[config.mk]
export PLATFORM = ihp-sg13g2
export DESIGN_NAME = spi_master
export DESIGN_NICKNAME = d
export VERILOG_FILES = /design/src/rtl/spi_pkg.sv /design/src/rtl/spi_master_shifter.sv /design/src/rtl/spi_master.sv
export SDC_FILE = /design/constraint.sdc
export NUM_CORES = 1
export LEC_CHECK = 0
export ABC_AREA = 0
export BUFFER_PORTS_ARGS = -buffer_cell sg13g2_buf_2
export CORE_MARGIN = 22
export CORE_UTILIZATION = 55
export CTS_CLUSTER_DIAMETER = 100
export DETAILED_ROUTE_END_ITERATION = 10
export PLACE_DENSITY = 0.79
export SYNTH_ARGS = -nofsm -noshare
export SYNTH_HDL_FRONTEND = slang
export SYNTH_HIERARCHICAL = 1
export SYNTH_SLANG_ARGS = --single-unit
[constraint.sdc]
create_clock -name clk -period 1.15 [get_ports clk]
set_input_delay 0.1725 -clock clk [delete_from_list [all_inputs] [get_ports clk]]
set_output_delay 0.1725 -clock clk [all_outputs]
set_load 0.005 [all_outputs]
[src/rtl/spi_pkg.sv]
// Shared constants for the SPI master: frame geometry, opcodes and FSM state encodings.
package spi_pkg;

   localparam int FRAME_W = 10;
   localparam int DATA_W  = 8;

   localparam logic [1:0] OP_WR_ADDR = 2'b00;
   localparam logic [1:0] OP_WR_DATA = 2'b01;
   localparam logic [1:0] OP_RD_ADDR = 2'b10;
   localparam logic [1:0] OP_RD_DATA = 2'b11;

   typedef logic [2:0] state_t;

   localparam state_t ST_IDLE  = 3'd0;
   localparam state_t ST_SEL   = 3'd1;
   localparam state_t ST_CHK   = 3'd2;
   localparam state_t ST_SHIFT = 3'd3;
   localparam state_t ST_WAIT  = 3'd4;
   localparam state_t ST_RECV  = 3'd5;
   localparam state_t ST_GAP   = 3'd6;

endpackage

[src/rtl/spi_master_shifter.sv]
// TX (loadable, MSB first) and RX shift registers for the SPI master.
module spi_master_shifter
   import spi_pkg::*;
(
   input  logic               clk,
   input  logic               rst_n,
   input  logic               load_i,
   input  logic [FRAME_W-1:0] load_data_i,
   input  logic               shift_i,
   input  logic               sample_i,
   input  logic               miso_i,
   output logic               tx_msb_o,
   output logic               tx_next_o,
   output logic [DATA_W-1:0]  rx_next_o
);

   logic [FRAME_W-1:0] tx_q, tx_d;
   logic [DATA_W-1:0]  rx_q, rx_d;
   logic               unused_rx_msb;

   always_comb begin
      tx_d = tx_q;
      if (load_i) begin
         tx_d = load_data_i;
      end else if (shift_i) begin
         tx_d = {tx_q[FRAME_W-2:0], 1'b0};
      end
   end

   // The byte including the bit being sampled now, so the top can capture it on the 8th edge.
   assign rx_next_o     = {rx_q[DATA_W-2:0], miso_i};
   assign rx_d          = sample_i ? rx_next_o : rx_q;
   assign unused_rx_msb = rx_q[DATA_W-1];

   assign tx_msb_o  = tx_q[FRAME_W-1];
   assign tx_next_o = tx_q[FRAME_W-2];

   always_ff @(posedge clk or negedge rst_n) begin
      if (!rst_n) begin
         tx_q <= '0;
         rx_q <= '0;
      end else begin
         tx_q <= tx_d;
         rx_q <= rx_d;
      end
   end

endmodule

[src/rtl/spi_master.sv]
// SPI initiator: sends 10-bit command frames with a leading check bit and collects
// read-back bytes on MISO after a fixed read latency.
module spi_master
   import spi_pkg::*;
#(
   parameter int unsigned RD_LAT = 3,
   parameter int unsigned GAP    = 1
) (
   input  logic               clk,
   input  logic               rst_n,
   input  logic               cmd_valid,
   input  logic [FRAME_W-1:0] cmd_data,
   output logic               cmd_ready,
   output logic               rd_valid,
   output logic [DATA_W-1:0]  rd_data,
   output logic               busy,
   output logic               SS_n,
   output logic               MOSI,
   input  logic               MISO
);

   localparam int unsigned MAX_LEN = (RD_LAT > GAP) ? RD_LAT : GAP;
   localparam int unsigned CNT_W   = ($clog2(MAX_LEN) + 1 > 4) ? $clog2(MAX_LEN) + 1 : 4;

   localparam logic [CNT_W-1:0] SHIFT_LAST = CNT_W'(FRAME_W - 1);
   localparam logic [CNT_W-1:0] WAIT_LAST  = CNT_W'((RD_LAT > 1) ? RD_LAT - 2 : 0);
   localparam logic [CNT_W-1:0] RECV_LAST  = CNT_W'(DATA_W - 1);
   localparam logic [CNT_W-1:0] GAP_LAST   = CNT_W'(GAP - 1);

   state_t             state_q, state_d;
   logic [CNT_W-1:0]   cnt_q, cnt_d;
   logic [1:0]         op_q, op_d;
   logic               ss_n_q, ss_n_d;
   logic               mosi_q, mosi_d;
   logic               rd_valid_q, rd_valid_d;
   logic [DATA_W-1:0]  rd_data_q, rd_data_d;

   logic               accept;
   logic               rx_done;
   logic               tx_msb, tx_next;
   logic [DATA_W-1:0]  rx_next;

   assign accept  = cmd_valid && (state_q == ST_IDLE);
   assign rx_done = (state_q == ST_RECV) && (cnt_q == RECV_LAST);

   spi_master_shifter u_shifter (
      .clk         (clk),
      .rst_n       (rst_n),
      .load_i      (accept),
      .load_data_i (cmd_data),
      .shift_i     (state_q == ST_SHIFT),
      .sample_i    (state_q == ST_RECV),
      .miso_i      (MISO),
      .tx_msb_o    (tx_msb),
      .tx_next_o   (tx_next),
      .rx_next_o   (rx_next)
   );

   always_comb begin
      state_d = state_q;
      case (state_q)
         ST_IDLE:  if (accept) state_d = ST_SEL;
         ST_SEL:   state_d = ST_CHK;
         ST_CHK:   state_d = ST_SHIFT;
         ST_SHIFT: begin
            if (cnt_q == SHIFT_LAST) begin
               if (op_q == OP_RD_DATA) state_d = (RD_LAT > 1) ? ST_WAIT : ST_RECV;
               else                    state_d = ST_GAP;
            end
         end
         ST_WAIT:  if (cnt_q == WAIT_LAST) state_d = ST_RECV;
         ST_RECV:  if (cnt_q == RECV_LAST) state_d = ST_GAP;
         ST_GAP:   if (cnt_q == GAP_LAST)  state_d = ST_IDLE;
         default:  state_d = ST_IDLE;
      endcase
   end

   always_comb begin
      // Counter restarts on every state entry and idles at zero.
      cnt_d = ((state_d != state_q) || (state_q == ST_IDLE)) ? '0 : cnt_q + 1'b1;
      op_d  = accept ? cmd_data[FRAME_W-1:FRAME_W-2] : op_q;

      ss_n_d = (state_d == ST_IDLE) || (state_d == ST_GAP);

      // cmd[9] goes out in CHK and again in the first SHIFT cycle; the TX register
      // only shifts while already in SHIFT, hence bit 8 is next from then on.
      mosi_d = 1'b0;
      if (state_d == ST_CHK) begin
         mosi_d = tx_msb;
      end else if (state_d == ST_SHIFT) begin
         mosi_d = (state_q == ST_SHIFT) ? tx_next : tx_msb;
      end

      rd_valid_d = rx_done;
      rd_data_d  = rx_done ? rx_next : rd_data_q;
   end

   always_ff @(posedge clk or negedge rst_n) begin
      if (!rst_n) begin
         state_q    <= ST_IDLE;
         cnt_q      <= '0;
         op_q       <= '0;
         ss_n_q     <= 1'b1;
         mosi_q     <= 1'b0;
         rd_valid_q <= 1'b0;
         rd_data_q  <= '0;
      end else begin
         state_q    <= state_d;
         cnt_q      <= cnt_d;
         op_q       <= op_d;
         ss_n_q     <= ss_n_d;
         mosi_q     <= mosi_d;
         rd_valid_q <= rd_valid_d;
         rd_data_q  <= rd_data_d;
      end
   end

   assign cmd_ready = (state_q == ST_IDLE);
   assign busy      = (state_q != ST_IDLE);
   assign SS_n      = ss_n_q;
   assign MOSI      = mosi_q;
   assign rd_valid  = rd_valid_q;
   assign rd_data   = rd_data_q;

endmodule

== Word-level counts from Yosys, hierarchy flattened ==
Index checks and enable logic that the tools add are counted.
Cells by class
  $add $sub $neg: 1
  equality and inequality tests: 14
  multiplexer cells: 13
  reduce and logical (&&, ||, !) cells: 9
Operators with widths (count)
  one-hot mux 3 bit (7 select lines): 1
  two-way mux 10 bit: 2
  two-way mux 3 bit: 5
  == test 3 x 2 -> 1 bit, second input constant: 4
  == test 3 bit, second input constant: 4
  zero test 3 bit: 2
  adder 4 x 1 -> 4 bit, second input constant: 1
  == test 4 x 1 -> 1 bit, second input constant: 1
  == test 4 x 3 -> 1 bit, second input constant: 1
  == test 4 bit, second input constant: 1
  zero test 4 bit: 1
  two-way mux 4 bit: 1
  == test 3 x 1 -> 1 bit, second input constant: 1
  two-way mux 1 bit: 3
  != test 3 bit: 1
  nonzero test 3 bit: 1
  == test 2 bit, second input constant: 1
  logical AND 1 bit: 2
  logical OR 1 bit: 2
  two-way mux 2 bit: 1
  nonzero test 2 bit: 1
Storage, ports and cells
  bits in registers: 37
  output and inout port bits: 13
  word-level logic and storage cells: 46

== Logic depth before layout (Yosys ltp) ==
Gate-level depths: netlist of run 1.
  depth in word-level cells: 7
  gate-level depth with buffers: 7
  depth with buffers taken out: 6

== Cells and area by module ==
Netlist of run 1, hierarchy kept.
Modules (own cells, without submodules)
  spi_master: instances 1, cells each 91, area each 1752.6 sq um, seq. area each 979.8 sq um
  spi_master_shifter: instances 1, cells each 49, area each 1382.6 sq um, seq. area each 832.8 sq um

== Worst setup path before layout of run 1 ==
No wires, ideal clock.
  kind: register -> register
  start: reg state_q[0]
  end: reg u_shifter.tx_q[9]
  data arrival time: 930 ps
  data required time: 1028 ps
  setup slack: 99 ps
  stages on the path, launching flop included: 7
  path buffers: 2
  clock period less this slack: 1051 ps
  path through: dfrbpq_1 -> buf_4 -> nor2b_1 -> and2_1 -> buf_16 -> mux2_1 -> mux2_1
On the way
  longest elaborated chain between the ends: 3
  elaborated cells between the ends (all ways): 5
  those cells by class: eq/ne: 1; mux: 1; reduce/logical: 3
Ends and longest elaborated chain
  start, declared: line spi_master.sv:30  | state_t state_q, state_d;
  start signal, assigned: line spi_master.sv:108  | state_q <= state_d;
  zero test 3 bit: line spi_master.sv:43  | assign accept = cmd_valid && (state_q == ST_IDLE);
  logical AND 1 bit: line spi_master.sv:43
  two-way mux 10 bit / nonzero test 2 bit (equally long branches)
  end signal, assigned: line spi_master_shifter.sv:43  | tx_q <= tx_d;
  end, declared: line spi_master_shifter.sv:17  | logic [FRAME_W-1:0] tx_q, tx_d;
Several ways; a longest one is shown, not always the timed one.
A chain may end at the register's enable or synchronous reset.

== Final worst setup path of run 1 ==
  start: reg cnt_q[1]
  end: reg cnt_q[2]
On the way
  longest elaborated chain between the ends: 6
  elaborated cells between the ends (all ways): 13
  those cells by class: add/sub: 1; eq/ne: 4; mux: 6; reduce/logical: 2
Ends and longest elaborated chain
  start, declared: line spi_master.sv:31  | logic [CNT_W-1:0] cnt_q, cnt_d;
  start signal, assigned: line spi_master.sv:109  | cnt_q <= cnt_d;
  == test 4 x 3 -> 1 bit (tied with other cells): line spi_master.sv:72  | ST_RECV: if (cnt_q == RECV_LAST) state_d = ST_GAP;
  two-way mux 3 bit (on tied branches)
  one-hot mux 3 bit (7 select lines) (*): line spi_master.sv:61  | case (state_q)
  net state_d[1]: line spi_master.sv:30
  != test 3 bit (*): line spi_master.sv:80  | cnt_d = ((state_d != state_q) || (state_q == ST_IDLE)) ? '0 : cnt_q + 1'b1;
  logical OR 1 bit (*): line spi_master.sv:80
  two-way mux 4 bit (*): line spi_master.sv:80
  net cnt_d[2]: line spi_master.sv:31
Mark *: on every way through the listed nets, which the timed path passes. The rest lies on a longest branch.

==> flow_metrics.py, run 1 <==
metrics = {
    "routing": {
        "wire_per_inst_um": 26.08,
        "first_pass_iters": 4,
        "wirelength_um": 5425,
        "drt-initial-drc-count": 111,
        "via_per_inst": 6.034,
        "drc_errors": 0,
        "antenna_left": 0,
        "vias": 1255,
    },
    "setup_path": {
        "crit_top_cell": "nor3_2",
        "critPathMaxStageDelay_ns": 0.22,
        "cp_data_required_time_ns": 1.25,
        "worst_setup_path_start_kind": "flip-flop",
        "cp_max_fo": 6,
        "critPathKind": "reg2reg",
        "cp.arrival_ns": 1.31,
        "cp_top_family": "simple AND/OR/NAND/NOR gates",
        "path_cells": "nor2_2 > nand4_1 > nor3_2 > nor3_2 > buf_2 > a22oi_1 > nor2_1",
        "r2r_cells": 7,
        "slowest_stage": "dfrbpq_2",
        "crit_buf_inv": 1,
        "end_kind": "flip-flop",
        "cp.depth": 7,
    },
    "power_and_ir_drop": {
        "power.density_mw_per_mm2": 943.9,
        "intPower_mw": 2.735,
        "peakVddDrop_v": 0.009147,
        "combPwrFrac_pct": 25.3,
        "p_sw_mw": 0.8030,
        "p_leak_nw": 128.9,
        "seqPwrFrac_pct": 58.6,
        "finalPower_mw": 3.538,
        "switching_share_pct": 22.69,
        "p_clk_share_pct": 16.1,
    },
    "layout": {
        "nFillCells": 241,
        "multiInputGateArea_mm2": 0.001187,
        "register_area_mm2": 0.001825,
        "area_growth_pct": 19.56,
        "final_cell_mix": "mux2_1, buf_1, dfrbpq_1",
        "insertedDiodeCount": 0,
        "layout_commonest_cell": "mux2_1",
        "drive_gt1_share_pct": 26.44,
        "fin_nets": 221,
        "fin_util_pct": 69.26,
        "design_area_mm2": 0.003749,
    },
    "sta": {
        "slew_headroom_pct": 90.10,
        "post-route-period-util_pct": 105.2,
        "whs_ns": 0.1267,
        "layout_setup_ws_ns": -0.05952,
        "fmax_mhz": 826.8,
        "slew_violations": 0,
        "clock_skew_ns": 0.004152,
        "rsz0062_at_grt": "true",
        "setup_viol": 4,
        "drv_fanout": 0,
        "fin_crit_ns": 1.210,
        "tightest_slew_ns": 0.2482,
        "hold_viol": 0,
    },
    "cts": {
        "clkTransAtPathRegs_ns": 0.04,
        "cts.sinks": 37,
        "ctsHoldBuffers": 0,
        "cts_made_buffers": 9,
        "cts_htree_levels": 3,
        "cts_max_path_buffers": 2,
        "clk-insertion-delay-late_ns": 0.22,
        "cts_tree": "done",
        "clock-root-buffer": "buf_4",
    },
    "logic_synthesis": {
        "synth_nets": 154,
        "ys_seq_area_share_pct": 57.81,
        "syn_area_per_cell_um2": 22.39,
        "netlist_area_mm2": 0.003135,
        "syn_inst": 140,
        "ys_types": 26,
        "ys_warn_count": 4,
        "yosys_register_bits": 37,
    },
    "status": {
        "violations": "setup timing",
        "status": "complete, but fails checks",
    },
    "flow_run": {
        "maxCapViolCount": 0,
    },
    "floorplan": {
        "die_y_um": 119.5,
        "initial_core_util_pct": 57.93,
        "die_w_um": 119.5,
        "num_rows": 19,
        "well_tap_count": 0,
        "fp.dieArea_mm2": 0.01428,
        "coreArea_mm2": 0.005412,
        "pin_count": 27,
    },
    "grt": {
        "overflow": 0,
        "antenna_found_initial": 0,
        "grt_pass1_vias": 1247,
        "grt_pass1_wl_um": 8143,
        "grt_max_degree": 9,
        "grt_util_all_layers_pct": 5.331,
    },
    "hold_path": {
        "hold_path.class": "in2reg",
        "hold_depth": 3,
    },
    "placed_design": {
        "io_buffers": 26,
        "post-dp-hpwl_um": 3775,
        "post_dp_cell_area_mm2": 0.003397,
        "gp_congestion": 0.5163,
    },
}
## path summary, 6_finish.rpt
kind / slack, ns / startpoint / end
max: -0.06 / cnt_q[1] / cnt_q[2]
min: 0.13 / cmd_data[0] / u_shifter/tx_q[0]
max reg2reg: -0.06 / cnt_q[1] / cnt_q[2]
min reg2reg: 0.32 / rd_data[5] / rd_data[5]
max in group asynchronous: 0.69 / rst_n / state_q[2]
min in group asynchronous: 0.15 / rst_n / state_q[0]
## per-layer routing
layer   track usage (%)  share of wire, %  up-vias  wire (µm)
Metal3            7.560                41       36       2241
Metal2            14.70                56      566       3032
Metal4                0               2.8        0        152
Metal1                -                 -      653          -
Metal5                0                 0        -          0
## cells in the mapped netlist (all sizes together)
cell / number / area, µm²
a21oi: 4 / 36.29
xor2: 1 / 14.52
mux2: 36 / 653.2
nand2: 6 / 43.55
nand2b: 3 / 27.22
dfrbpq: 37 / 1813
inv: 6 / 32.66
nand3b: 1 / 12.70
nand3: 4 / 36.29
and2: 4 / 36.29
buf: 8 / 132.5
nor2: 6 / 43.55
nor2b: 5 / 48.99
a22oi: 3 / 32.55
xnor2: 2 / 29.03
nor3: 3 / 34.47
o21ai: 5 / 45.36
or2: 1 / 9.072
nand4: 4 / 43.55
nor4: 1 / 10.89
## metrics by stage
step | setup WS (ns) | std cells | setup TNS, ns
CTS | 0.009115 | 189 | 0
detailed placement | -0.05948 | 175 | -0.1741
global placement | -0.006551 | 175 | -0.006551
floorplan | 0.09876 | 140 | 0
finish | -0.05952 | 208 | -0.1331
global route | -0.1346 | 208 | -0.7286
## power groups by stage
stage	clock [mW]	combinational [mW]	sequential, mW
6_report	0.570	0.895	2.07
5_1_grt	0.633	0.972	2.09
4_1_cts	0.584	0.721	2.08
3_5_place_dp	0	0.695	2.08
3_3_place_gp	0	0.671	2.07
2_1_floorplan	0	0.680	2.02
## sequential cells by signal, indices dropped and copies added (netlist names)
| register | flops |
|---|---|
| u_shifter/tx_q | 10 |
| rd_data | 8 |
| u_shifter/rx_q | 7 |
| cnt_q | 4 |
| state_q | 3 |
| op_q | 2 |
| MOSI | 1 |
| SS_n | 1 |
| rd_valid | 1 |
## logic make-up (layout without fill, tap and decap cells)
| family | after synthesis | after routing | share of synthesized area [%] |
|---|---|---|---|
| AOI/OAI and AO/OA | 12 | 12 | 3.642 |
| xor gates and xnor gates | 3 | 3 | 1.389 |
| buffers and inverters | 14 | 82 | 5.266 |
| DFF | 37 | 37 | 57.81 |
| muxes | 36 | 36 | 20.83 |
| and+or+nand+nor | 38 | 38 | 11.05 |
## area by class of cell
cell class / count / share of cell area, %
Clock inverter: 3 / 0.4356
Timing Repair Buffer: 64 / 14.86
Clock buffer: 9 / 3.485
Multi-Input combinational cell: 89 / 31.66
Sequential cell: 37 / 48.69
Inverter: 6 / 0.8712
## worst min-delay path, cell delays in order
cell and delay, ns:
buf_2 0.06, nand2_1 0.04, o21ai_1 0.04
## timing repair
| item | 4_1_cts | 5_1_grt |
|---|---|---|
| setup buffers | 2 | 19 |
| pin swaps | 4 | 14 |
| setup endpoints to repair | 6 | 12 |
| gates resized for setup | 8 | 7 |
Note: power is estimated with default switching activity, not from simulation.
==> run 2, diff against run 1 <==
Settings changed: CORE_MARGIN 22 to unset.
==> run 2 against run 1 <==
Net effect: the flow still finishes with violations (setup timing); utilization rose by 0.24 points; combinational power fell by 4.7%; first-iteration DRC count fell by 3.6%; routed wire length fell by 2.7%; hold slack got worse by 0.011 ns; final area fell by 0.29%; critical endpoint is now cnt_q[1]; largest cell class unchanged; largest power group unchanged.
==> flow_metrics.py, run 2 (synthesized netlist as in run 1, its figures left out) <==
metrics = {
    "sta": {
        "post-route-period-util_pct": 105.3,
        "slew_violations": 0,
        "whs_ns": 0.1157,
        "fin_crit_ns": 1.211,
        "drv_fanout": 0,
        "fmax_mhz": 825.7,
        "hold_viol": 0,
        "clock_skew_ns": 0.005220,
        "setup_tns_ns": -0.1874,
        "setup_viol": 5,
        "rsz0062_at_grt": "true",
        "layout_setup_ws_ns": -0.06114,
        "slew_headroom_pct": 91.25,
        "tightest_slew_ns": 0.2193,
    },
    "routing": {
        "wl_metal2_um": 2722,
        "wl_metal4_um": 345,
        "first_pass_iters": 4,
        "drc_errors": 0,
        "vias": 1262,
        "via_per_inst": 6.097,
        "wire_per_inst_um": 25.51,
        "drt-initial-drc-count": 107,
        "wl_metal3_um": 2212,
        "antenna_left": 0,
        "wirelength_um": 5281,
    },
    "grt": {
        "grt_util_all_layers_pct": 6.021,
        "grt_max_degree": 9,
        "grt_pass1_vias": 1231,
        "antenna_found_initial": 0,
        "overflow": 0,
        "grt_pass1_wl_um": 7920,
    },
    "power_and_ir_drop": {
        "combPwrFrac_pct": 24.4,
        "power.density_mw_per_mm2": 935.8,
        "p_clk_share_pct": 16.5,
        "peakVddDrop_v": 0.008915,
        "finalPower_mw": 3.498,
        "p_sw_mw": 0.7941,
        "intPower_mw": 2.703,
        "p_leak_nw": 129.5,
        "switching_share_pct": 22.70,
        "seqPwrFrac_pct": 59.1,
    },
    "floorplan": {
        "die_y_um": 110.5,
        "num_rows": 19,
        "pin_count": 27,
        "fp.dieArea_mm2": 0.01221,
        "die_w_um": 110.5,
        "well_tap_count": 0,
        "coreArea_mm2": 0.005378,
        "initial_core_util_pct": 58.30,
    },
    "hold_path": {
        "hold_path.class": "in2reg",
        "hold_depth": 3,
    },
    "layout": {
        "final_cell_mix": "mux2_1, dfrbpq_1, buf_2, buf_1, buf_4",
        "layout_commonest_cell": "mux2_1",
        "register_area_mm2": 0.001823,
        "largest_reg_flops": 10,
        "fin_util_pct": 69.50,
        "drive_gt1_share_pct": 26.09,
        "design_area_mm2": 0.003738,
        "fin_nets": 220,
        "insertedDiodeCount": 0,
        "instances_no_fill": 207,
        "area_growth_pct": 19.21,
        "nFillCells": 229,
        "multiInputGateArea_mm2": 0.001183,
        "regMostFlops": "u_shifter/tx_q",
    },
    "setup_path": {
        "cp_max_fo": 5,
        "cp.depth": 7,
        "worst_setup_path_start_kind": "flip-flop",
        "path_cells": "nor2_1 > nand4_1 > nor3_2 > nor3_2 > buf_1 > a22oi_1 > nor2_1",
        "cp.arrival_ns": 1.31,
        "regToRegSetupSlack_ns": -0.06,
        "crit_start": "cnt_q[2]",
        "cp_top_family": "simple AND/OR/NAND/NOR gates",
        "r2r_cells": 7,
        "slowest_stage": "nand4_1",
        "critPathKind": "reg2reg",
        "cp-endpoint": "cnt_q[1]",
        "worstReg2RegStart": "cnt_q[2]",
        "end_kind": "flip-flop",
        "cp_data_required_time_ns": 1.25,
        "r2r_end": "cnt_q[1]",
        "crit_buf_inv": 1,
        "critPathMaxStageDelay_ns": 0.23,
    },
    "placed_design": {
        "post-dp-hpwl_um": 3624,
        "io_buffers": 26,
        "post-place-ws_ns": -0.02837,
        "post_dp_cell_area_mm2": 0.003397,
        "gp_congestion": 0.4835,
        "post-place-cells": 175,
    },
    "cts": {
        "clk-insertion-delay-late_ns": 0.22,
        "clock-root-buffer": "buf_4",
        "ctsHoldBuffers": 0,
        "cts_max_path_buffers": 2,
        "cts.sinks": 37,
        "cts_made_buffers": 9,
        "clkTransAtPathRegs_ns": 0.04,
        "cts_tree": "done",
        "cts_htree_levels": 3,
    },
    "flow_run": {
        "maxCapViolCount": 0,
    },
    "status": {
        "status": "complete, but fails checks",
        "violations": "setup timing",
    },
}
[run 2: cell types whose count changed in the layout (fill, tap and decap cells not counted)]
| cell | previous run | this run |
|---|---|---|
| buf_2 | 29 | 30 |
| nand2b_2 | 1 | 0 |
| buf_1 | 32 | 30 |
| dfrbpq_1 | 30 | 31 |
| and2_1 | 3 | 4 |
| and2_2 | 1 | 0 |
| nor2b_1 | 4 | 3 |
| dfrbpq_2 | 7 | 6 |
| nor2b_2 | 1 | 2 |
| nand2b_1 | 2 | 3 |
[run 2: worst register-to-register path, delay by kind of cell, from the launching register on]
kind	cells	stage delay, ns
AO/OA/AOI/OAI	1	0.15
buffers and inverters	1	0.08
flip-flops	1	0.21
AND/OR/NAND/NOR	5	0.65
[run 2: power groups by stage]
stage | combinational, mW | clock, mW | sequential (mW)
5_1_grt | 0.913 | 0.647 | 2.08
6_report | 0.853 | 0.578 | 2.07
3_5_place_dp | 0.715 | 0 | 2.06
2_1_floorplan | 0.680 | 0 | 2.02
4_1_cts | 0.734 | 0.590 | 2.05
3_3_place_gp | 0.689 | 0 | 2.05
[run 2: routing by layer]
metal	global-route usage [%]	part of all wire, %
Metal2	16.52	52
Metal4	0	6.5
Metal3	8.603	42
Metal5	0	0
[run 2: final cells by class]
cell class | count | area share (%)
Sequential cell | 37 | 48.79
Multi-Input combinational cell | 89 | 31.65
Timing Repair Buffer | 63 | 14.76
Clock buffer | 9 | 3.495
Inverter | 6 | 0.8738
Clock inverter | 3 | 0.4369
[run 2: timing repair]
| item | CTS | global route |
|---|---|---|
| setup buffers | 6 | 14 |
| cloned | 0 | 0 |
| endpoints found under the setup margin | 11 | 21 |
| pin swaps | 2 | 5 |
| gates resized for setup | 4 | 10 |
[run 2: worst min path at each step]
stage / slack (ns) / start / to
detailed placement: 0.31 / u_shifter/tx_q[0] / u_shifter/tx_q[0]
global route: 0.1 / cmd_data[0] / u_shifter/tx_q[0]
finish: 0.12 / cmd_data[0] / u_shifter/tx_q[0]
CTS: 0.11 / cmd_data[0] / u_shifter/tx_q[0]
global placement: 0.29 / u_shifter/tx_q[0] / u_shifter/tx_q[0]
floorplan: 0.27 / rst_n / MOSI
==> run 3, diff against run 2 <==
Settings changed: PLACE_DENSITY 0.79 to 0.86.
==> run 3 against run 2 <==
Net effect: the run still ends with setup timing unresolved; critical endpoint is now SS_n; hold slack about the same; first-iteration DRC count down 23%; count of clock-buffer cells in the layout did not move; largest power group unchanged; final cell count shrank 1.9%; non-clock buffer count fell by 4; largest cell class unchanged.
==> flow_metrics.py, run 3 (synthesized netlist as in run 1, its figures left out) <==
metrics = {
    "setup_path": {
        "r2r_end": "SS_n",
        "cp_data_required_time_ns": 1.25,
        "regToRegSetupSlack_ns": -0.02,
        "worst_setup_path_start_kind": "flip-flop",
        "cp.arrival_ns": 1.27,
        "path_cells": "buf_1 > o21ai_1 > nor2_1 > nor3_2 > buf_8 > xnor2_1 > nand2b_1",
        "r2r_cells": 7,
        "end_kind": "flip-flop",
        "critPathKind": "reg2reg",
        "worstReg2RegStart": "state_q[0]",
        "slowest_stage": "dfrbpq_2",
        "cp_max_fo": 6,
        "critPathMaxStageDelay_ns": 0.22,
    },
    "routing": {
        "wire_per_inst_um": 27.07,
        "drt-initial-drc-count": 82,
        "wirelength_um": 5496,
        "drc_errors": 0,
        "via_per_inst": 6.256,
        "first_pass_iters": 4,
        "antenna_left": 0,
        "vias": 1270,
    },
    "power_and_ir_drop": {
        "finalPower_mw": 3.484,
        "peakVddDrop_v": 0.007534,
        "power.density_mw_per_mm2": 936.7,
        "p_leak_nw": 131.9,
    },
    "grt": {
        "grt_pass1_vias": 1307,
        "grt_pass1_wl_um": 8503,
        "overflow": 0,
        "grt_util_all_layers_pct": 6.436,
        "grt_max_degree": 9,
        "antenna_found_initial": 0,
    },
    "floorplan": {
        "num_rows": 19,
        "die_y_um": 110.5,
        "pin_count": 27,
        "die_w_um": 110.5,
        "fp.dieArea_mm2": 0.01221,
        "initial_core_util_pct": 58.30,
        "well_tap_count": 0,
        "coreArea_mm2": 0.005378,
    },
    "flow_run": {
        "maxCapViolCount": 0,
    },
    "placed_design": {
        "io_buffers": 26,
        "post-dp-hpwl_um": 3772,
        "post_dp_cell_area_mm2": 0.003387,
        "gp_congestion": 0.4852,
    },
    "layout": {
        "fin_util_pct": 69.16,
        "regMostFlops": "u_shifter/tx_q",
        "drive_gt1_share_pct": 26.11,
        "insertedDiodeCount": 0,
        "final_cell_mix": "mux2_1, dfrbpq_1, buf_2",
        "fin_nets": 216,
        "nFillCells": 224,
        "register_area_mm2": 0.001823,
        "area_growth_pct": 18.63,
        "largest_reg_flops": 10,
        "layout_commonest_cell": "mux2_1",
        "multiInputGateArea_mm2": 0.001174,
        "design_area_mm2": 0.003720,
    },
    "sta": {
        "post-route-period-util_pct": 101.5,
        "slew_violations": 0,
        "layout_setup_ws_ns": -0.01757,
        "setup_tns_ns": -0.01757,
        "rsz0062_at_grt": "true",
        "fmax_mhz": 856.5,
        "drv_fanout": 0,
        "slew_headroom_pct": 90.87,
        "clock_skew_ns": 0.007521,
        "tightest_slew_ns": 0.2290,
        "setup_viol": 1,
        "hold_viol": 0,
        "fin_crit_ns": 1.168,
    },
    "status": {
        "status": "complete, but fails checks",
        "violations": "setup timing",
    },
    "cts": {
        "cts_made_buffers": 9,
        "clock-root-buffer": "buf_4",
        "clk-insertion-delay-late_ns": 0.22,
        "cts_htree_levels": 3,
        "clkTransAtPathRegs_ns": 0.04,
        "cts.sinks": 37,
        "cts_tree": "done",
        "ctsHoldBuffers": 0,
        "cts_max_path_buffers": 2,
    },
    "hold_path": {
        "min_from": "cmd_data[0]",
        "min_to": "u_shifter/tx_q[0]",
        "hold_path.class": "in2reg",
        "hold_depth": 3,
    },
}
==> run 3: changes by cell type in the layout (fill, tap and decap cells not counted), sizes merged <==
| cell | change |
|---|---|
| buf | -4 |
==> run 3: area by class of cell <==
class	instances	share of cell area [%]
clock buffers	9	3.512
clock inverters	3	0.4390
inverters	6	0.8780
multi-input cells	89	31.56
flip-flops and latches	37	49.02
repair buffers	59	14.59
==> run 3: worst max path at each step <==
stage | from | endpoint | slack [ns] | depth (start not counted)
after floorplan | state_q[0] | u_shifter/tx_q[9] | 0.1 | 6
after global placement | cnt_q[0] | cnt_q[3] | 0.01 | 6
after detailed placement | cnt_q[0] | MOSI | -0.05 | 6
after CTS | state_q[2] | MOSI | 0.0007 | 5
after global routing | cnt_q[2] | SS_n | -0.1 | 7
final | state_q[0] | SS_n | -0.02 | 7
==> run 3: stage by stage <==
| stage | hold WS, ns | cells | setup WS (ns) |
|---|---|---|---|
| 3_5_place_dp | 0.3086 | 175 | -0.05433 |
| 2_1_floorplan | 0.2695 | 140 | 0.09876 |
| 3_3_place_gp | 0.2964 | 175 | 0.01312 |
| 5_1_grt | 0.1177 | 203 | -0.09648 |
| 6_report | 0.1158 | 203 | -0.01757 |
| 4_1_cts | 0.1119 | 189 | 0.0006622 |
==> run 3: layer usage <==
| metal | wire, µm | vias to the layer above | GRT usage (%) |
|---|---|---|---|
| Metal5 | 0 | - | 0 |
| Metal3 | 2156 | 50 | 8.751 |
| Metal1 | - | 643 | - |
| Metal4 | 261 | 0 | 0.1182 |
| Metal2 | 3078 | 577 | 18.13 |
==> run 3: where the power goes <==
part / switching, mW / internal (mW) / total [mW]
clock network: 0.294 / 0.294 / 0.589
logic: 0.386 / 0.451 / 0.838
registers: 0.0994 / 1.96 / 2.06
==> run 3: critical path: cells and delay by family, from the launching register on <==
family          cells  cell delay, ns
simple gates        3            0.30
buf+inv             2            0.24
flops               1            0.22
compound gates      1            0.16
xor+xnor            1            0.12
==> run 3: repair_timing <==
item                       in CTS  in global routing
setup endpoints to repair       6                 28
pin swaps                       5                  9
gates resized for setup         3                  8
setup buffers                   2                 14
